[src/rtl/mul_seq_if.sv]
//------------------------------------------------------------------------------
// mul_seq_if : operand/product bus of the sequential 32x32 multiplier
// Rev 1.0
//------------------------------------------------------------------------------
`default_nettype none

interface mul_seq_if;
    logic [31:0] a;
    logic [31:0] b;
    logic        sign;
    logic        start;
    logic [31:0] hi;
    logic [31:0] lo;
    logic        busy;
    logic        over;

    modport master (
        output a, b, sign, start,
        input  hi, lo, busy, over
    );

    modport slave (
        input  a, b, sign, start,
        output hi, lo, busy, over
    );
endinterface

`default_nettype wire

[src/rtl/mul_seq.sv]
//------------------------------------------------------------------------------
// mul_seq : 32x32 shift-add multiplier (MULT/MULTU), 33-cycle start/busy/over
// Rev 1.0
//------------------------------------------------------------------------------
`default_nettype none

module mul_seq (
    input  logic   clock,
    input  logic   reset,
    mul_seq_if.slave bus
);

    typedef enum logic [1:0] {
        IDLE = 2'd0,
        RUN  = 2'd1,
        FIN  = 2'd2
    } state_t;

    state_t      state_q, state_d;
    logic [31:0] acc_q, acc_d;
    logic [31:0] mq_q, mq_d;
    logic [31:0] mc_q, mc_d;
    logic [31:0] hi_q, hi_d;
    logic [31:0] lo_q, lo_d;
    logic [5:0]  count_q, count_d;
    logic        neg_q, neg_d;
    logic        sign_l_q, sign_l_d;
    logic        over_q, over_d;

    logic [31:0] w_a_mag;
    logic [31:0] w_b_mag;
    logic [32:0] w_sum;
    logic [63:0] w_raw;
    logic [63:0] w_prod;

    // Magnitudes; -2^31 maps onto 0x80000000, already the right unsigned value.
    always_comb begin
        w_a_mag = (bus.sign && bus.a[31]) ? (~bus.a + 32'd1) : bus.a;
        w_b_mag = (bus.sign && bus.b[31]) ? (~bus.b + 32'd1) : bus.b;
        w_sum   = {1'b0, acc_q} + (mq_q[0] ? {1'b0, mc_q} : 33'd0);
        w_raw   = {acc_q, mq_q};
        w_prod  = (neg_q && sign_l_q) ? (~w_raw + 64'd1) : w_raw;
    end

    always_comb begin
        state_d  = state_q;
        acc_d    = acc_q;
        mq_d     = mq_q;
        mc_d     = mc_q;
        hi_d     = hi_q;
        lo_d     = lo_q;
        count_d  = count_q;
        neg_d    = neg_q;
        sign_l_d = sign_l_q;
        over_d   = 1'b0;

        // start wins in every state, including FIN, so an abort never writes hi/lo
        if (bus.start) begin
            state_d  = RUN;
            acc_d    = 32'd0;
            mq_d     = w_b_mag;
            mc_d     = w_a_mag;
            count_d  = 6'd0;
            neg_d    = bus.sign & (bus.a[31] ^ bus.b[31]);
            sign_l_d = bus.sign;
        end else begin
            case (state_q)
                RUN: begin
                    acc_d   = w_sum[32:1];
                    mq_d    = {w_sum[0], mq_q[31:1]};
                    count_d = count_q + 6'd1;
                    if (count_q == 6'd31) begin
                        state_d = FIN;
                    end
                end
                FIN: begin
                    hi_d    = w_prod[63:32];
                    lo_d    = w_prod[31:0];
                    over_d  = 1'b1;
                    state_d = IDLE;
                end
                default: begin
                    state_d = IDLE;
                end
            endcase
        end
    end

    always_ff @(posedge clock or posedge reset) begin
        if (reset) begin
            state_q  <= IDLE;
            acc_q    <= 32'd0;
            mq_q     <= 32'd0;
            mc_q     <= 32'd0;
            hi_q     <= 32'd0;
            lo_q     <= 32'd0;
            count_q  <= 6'd0;
            neg_q    <= 1'b0;
            sign_l_q <= 1'b0;
            over_q   <= 1'b0;
        end else begin
            state_q  <= state_d;
            acc_q    <= acc_d;
            mq_q     <= mq_d;
            mc_q     <= mc_d;
            hi_q     <= hi_d;
            lo_q     <= lo_d;
            count_q  <= count_d;
            neg_q    <= neg_d;
            sign_l_q <= sign_l_d;
            over_q   <= over_d;
        end
    end

    assign bus.hi   = hi_q;
    assign bus.lo   = lo_q;
    assign bus.busy = (state_q != IDLE);
    assign bus.over = over_q;

endmodule

`default_nettype wire

[src/flat_wrapper.sv]
// flat-port wrapper written by rule: the top's interface ports become plain ports
module mul_seq_flat 
  (clock, reset, bus_a, bus_b, bus_sign, bus_start, bus_hi, bus_lo, bus_busy, bus_over);
  mul_seq_if bus_i ();
  input  logic clock;
  input  logic reset;
  input wire logic [$bits(bus_i.a)-1:0] bus_a;
  input wire logic [$bits(bus_i.b)-1:0] bus_b;
  input wire logic [$bits(bus_i.sign)-1:0] bus_sign;
  input wire logic [$bits(bus_i.start)-1:0] bus_start;
  output wire logic [$bits(bus_i.hi)-1:0] bus_hi;
  output wire logic [$bits(bus_i.lo)-1:0] bus_lo;
  output wire logic [$bits(bus_i.busy)-1:0] bus_busy;
  output wire logic [$bits(bus_i.over)-1:0] bus_over;
  assign bus_i.a = bus_a;
  assign bus_i.b = bus_b;
  assign bus_i.sign = bus_sign;
  assign bus_i.start = bus_start;
  assign bus_hi = bus_i.hi;
  assign bus_lo = bus_i.lo;
  assign bus_busy = bus_i.busy;
  assign bus_over = bus_i.over;
  mul_seq u_core (.clock(clock), .reset(reset), .bus(bus_i));
endmodule
[config.mk]
export PLATFORM = ihp-sg13g2
export DESIGN_NAME = mul_seq_flat
export DESIGN_NICKNAME = d
export VERILOG_FILES = /design/src/rtl/mul_seq_if.sv /design/src/rtl/mul_seq.sv /design/src/flat_wrapper.sv
export SDC_FILE = /design/constraint.sdc
export NUM_CORES = 1
export LEC_CHECK = 0
export ABC_AREA = 1
export BUFFER_PORTS_ARGS = -buffer_cell sg13g2_buf_2
export CORE_MARGIN = 20
export CORE_UTILIZATION = 60
export CTS_CLUSTER_DIAMETER = 30
export DETAILED_ROUTE_END_ITERATION = 12
export PLACE_DENSITY_LB_ADDON = 0.3
export REMOVE_ABC_BUFFERS = 1
export SLEW_MARGIN = 25
export SYNTH_ARGS = -nofsm -noshare
export SYNTH_HDL_FRONTEND = slang
export SYNTH_SLANG_ARGS = --single-unit
[constraint.sdc]
create_clock -name clock -period 5.6 [get_ports clock]
set_clock_uncertainty 0.2 [all_clocks]
set_input_delay 0.28 -clock clock [delete_from_list [all_inputs] [get_ports clock]]
set_output_delay 0.28 -clock clock [all_outputs]
set_load 0.05 [all_outputs]
==> parameters.txt <==
Parameter                              Value

Worst setup path
  Worst setup EP type    flip-flop
  Largest delay contributor family on the critical path    simple AND/OR/NAND/NOR gates
  Maximum net fanout on the critical path    5
  Startpoint Class    input pin
  CP max stage delay    0.40 ns
  Standard cell with the maximum stage delay on the critical path    dlygate4sd3_1
  Critical path required time    5.65 ns
  Count of buffer and inverter cells on the critical path    4
  Worst Path Arrival    3.89 ns
  Critical path class    in -> reg
  Dominant cell type by count on the critical path    nor2_1

Floorplan
  Die H    219.5 µm
  Area of the die    48160 µm²
  DIE WIDTH    ~220 µm
  I/O pins    134
  Placement row count    46
  Area of the core region    31130 µm²
  Initial core utilization    ~62%
  Number of tap cells added at floorplan    0

Clock tree
  CTS tree    built
  Depth of the CTS H-tree    5
  Clk Tree Root Cell    buf_8
  Maximum root-to-sink buffer count    3
  CTS sink cnt    around 170
  Worst-skew pair later-pin latency    0.38 ns
  Clk pin slew, worst setup/hold paths    roughly 0.030 ns
  CTS Buf Count    49

Detailed routing
  DRC marker count from the first detailed-route iteration    483
  DRC viols    0
  Number of optimization iterations in the first detailed-route pass    5
  Vias per cell    6.051
  Total Wirelength    41460 µm
  Routed Antenna Nets    0
  WL per Instance    23.97 µm
  DR vias    10468

Global route
  Metal2 Usage GRT    29.76%
  Grt Metal4 use    less than 1%
  Metal3 routing resource usage after global routing    17.06%
  Most Crowded Layer GR    Metal2
  Total routing usage reported by global routing    a little under an eighth
  Initial antenna violation count    0
  Number of global-route vias before repair    10110
  Global-route congestion overflow total    0
  Maximum number of pins on one net before global-route repair    17
  First-pass GRT wire length    about 66000 µm

STA
  Part of the cycle the worst path needs    between 60% and 70%
  Worst slew margin relative to its limit    83.31%
  Final-report hold violation count    0
  Maximum achievable frequency    260.6 MHz
  Total Negative Setup Slacks    0 ns
  Final max-slew violation count    0
  Setup repair after global routing missed its margin    false
  Max-fanout violation count    1
  Min Tclk post-route    3.838 ns
  Setup-violating endpoint count in the final report    0
  Final setup slack of the worst path    1.762 ns
  Worst-margin pin slew    0.4184 ns

Synthesis
  Gate count after technology mapping    1423
  Synth Register Bits    171
  Warnings from Yosys    1
  Most instantiated library cell after synthesis    nor2_1
  Cell types with the highest counts after synthesis    nor2_1 (196), nand2_1 (174), a21oi_1 (173)
  Avg Synthesized Cell Area    about 14 µm²
  Largest area contributor in the netlist    dfrbpq_1
  Proportion of synthesized chip area in sequential cells    43.35%
  Most frequently used flop master after synthesis    dfrbpq_1
  Top cells by area, synth    dfrbpq_1 (43%), a21oi_1 (8.1%), nor2_1 (7.4%), nand2_1 (6.5%), o21ai_1 (5.7%)
  Netlist area before placement    between 15000 and 20000 µm²
  Area share of the largest cell type after synthesis    a little over two fifths
  Distinct cells, synth    31

Power
  Maximum VDD drop    2.808 mV
  Clock network power share    between 30% and 40%
  Share of total power in sequential cells    50.1%
  Static power due to leakage    roughly 650 nW
  PwrDens    around 160 nW/µm²
  Net switching power    approximately 830 µW
  Share of total power in combinational logic    15.5%
  Net Sw Frac    22.68%
  Internal Power    between 2 and 3 mW
  Total power draw    between 3 and 4 mW

Flow run
  Reported max-cap violation count    0

Hold path
  Tightest Hold Check Type    in -> async

Layout
  Inserted Diodes    0
  Final-layout fill cell count    1385
  Proportion of layout cells with a drive suffix above 1    12.95%
  Sequential cell area    8377 µm²
  Final Net Count    roughly 1800
  Final core utilization    75.33%
  Total area of multi-input combinational cells    9504 µm²
  Final instance area    ~23000 µm²
  Layout area overhead    21.36%

Placement
  DP Area    20780 µm²
  Worst slack, placed    2.100 ns
  Routability congestion estimate from global placement    a little over 0.5
  Count of buffers from port buffering    133
  Dpl hpwl    31840 µm

Run status
  Violated checks    max-fanout violations
  Result of the run    complete, but fails checks
[logic make-up after synthesis]
logic type | after synthesis | synth area share [%]
AND/OR/NAND/NOR | 599 | 25.79
AO/OA/AOI/OAI | 332 | 16.03
buffers and inverters | 223 | 7.465
flip-flops | 171 | 43.35
XOR/XNOR | 98 | 7.362
[final cells by class]
type                       count  share of cell area (%)
multi-input combinational   1029                   40.53
sequential                   171                   35.72
timing repair buffer         313                   13.35
clock buffer                  49                   6.414
inverter                     157                   3.737
clock inverter                11                  0.2553
[power groups by stage]
stage	clock, mW	sequential [mW]	combinational [mW]
floorplan	0	1.88	0.342
global placement	0	1.85	0.514
detailed placement	0	1.85	0.529
CTS	1.27	1.84	0.563
global route	1.33	1.85	0.630
finish	1.27	1.84	0.569
[worst register-to-register path: cells and delay by family, from the launching register on]
kind	cells	stage delay (ns)
and+or+nand+nor	21	2.74
DFF	1	0.21
AOI/OAI and AO/OA	2	0.19
buffers and inverters	1	0.07
[per-layer routing]
| layer | wire, µm | up-vias |
|---|---|---|
| Metal5 | 0 | - |
| Metal4 | 2181 | 0 |
| Metal3 | 17300 | 316 |
| Metal2 | 21980 | 4732 |
| Metal1 | - | 5420 |
[sequential cells by signal, summed over array words and instances, names as in the netlist]
| register | count |
|---|---|
| u_core.acc_q | 32 |
| u_core.bus.hi | 32 |
| u_core.bus.lo | 32 |
| u_core.mc_q | 32 |
| u_core.mq_q | 32 |
| u_core.count_q | 6 |
| u_core.state_q | 2 |
| u_core.bus.over | 1 |
| u_core.neg_q | 1 |
| u_core.sign_l_q | 1 |
[worst paths after layout]
kind,start,end,slack (ns),cells after the start
setup / recovery,bus_a[0],u_core.mc_q[31],1.76,30
max in group asynchronous,reset,u_core.bus.hi[19],3.78,7
min in group clock,bus_b[1],u_core.mq_q[2],0.06,5
hold reg to reg,u_core.mc_q[8],u_core.mc_q[8],0.09,2
setup reg to reg,u_core.mq_q[1],u_core.bus.hi[21],2.06,24
hold / removal,reset,u_core.mq_q[0],0.06,2
[layout by cell type, fill, tap and decap left out, drive strengths merged]
cell / netlist / final
a221oi: 3 / 3
and3: 6 / 6
a21o: 4 / 4
xor2: 25 / 25
a22oi: 31 / 31
nand2: 184 / 184
or2: 1 / 1
xnor2: 73 / 73
o21ai: 121 / 121
and2: 8 / 8
nand2b: 21 / 21
nor2: 216 / 216
inv: 157 / 168
nand3: 78 / 78
nor4: 4 / 4
buf: 65 / 294
nor2b: 10 / 10
nand4: 7 / 7
dlygate4sd3: 0 / 68
dfrbpq: 171 / 171
nor3: 42 / 42
nand3b: 22 / 22
a21oi: 173 / 173
[per-stage QoR]
step           cells  hold WS (ns)
2_1_floorplan   1357       0.06626
5_1_grt         1730       0.03430
3_5_place_dp    1602       0.08703
4_1_cts         1730       0.01410
6_report        1730       0.05603
3_3_place_gp    1602       0.08604
[repair_timing]
item,in CTS,in global routing
hold buffers,68,0
hold endpoints to repair,65,0
gates resized for setup,0,0
setup buffers,0,0
Note: power is estimated with default switching activity, not from simulation.
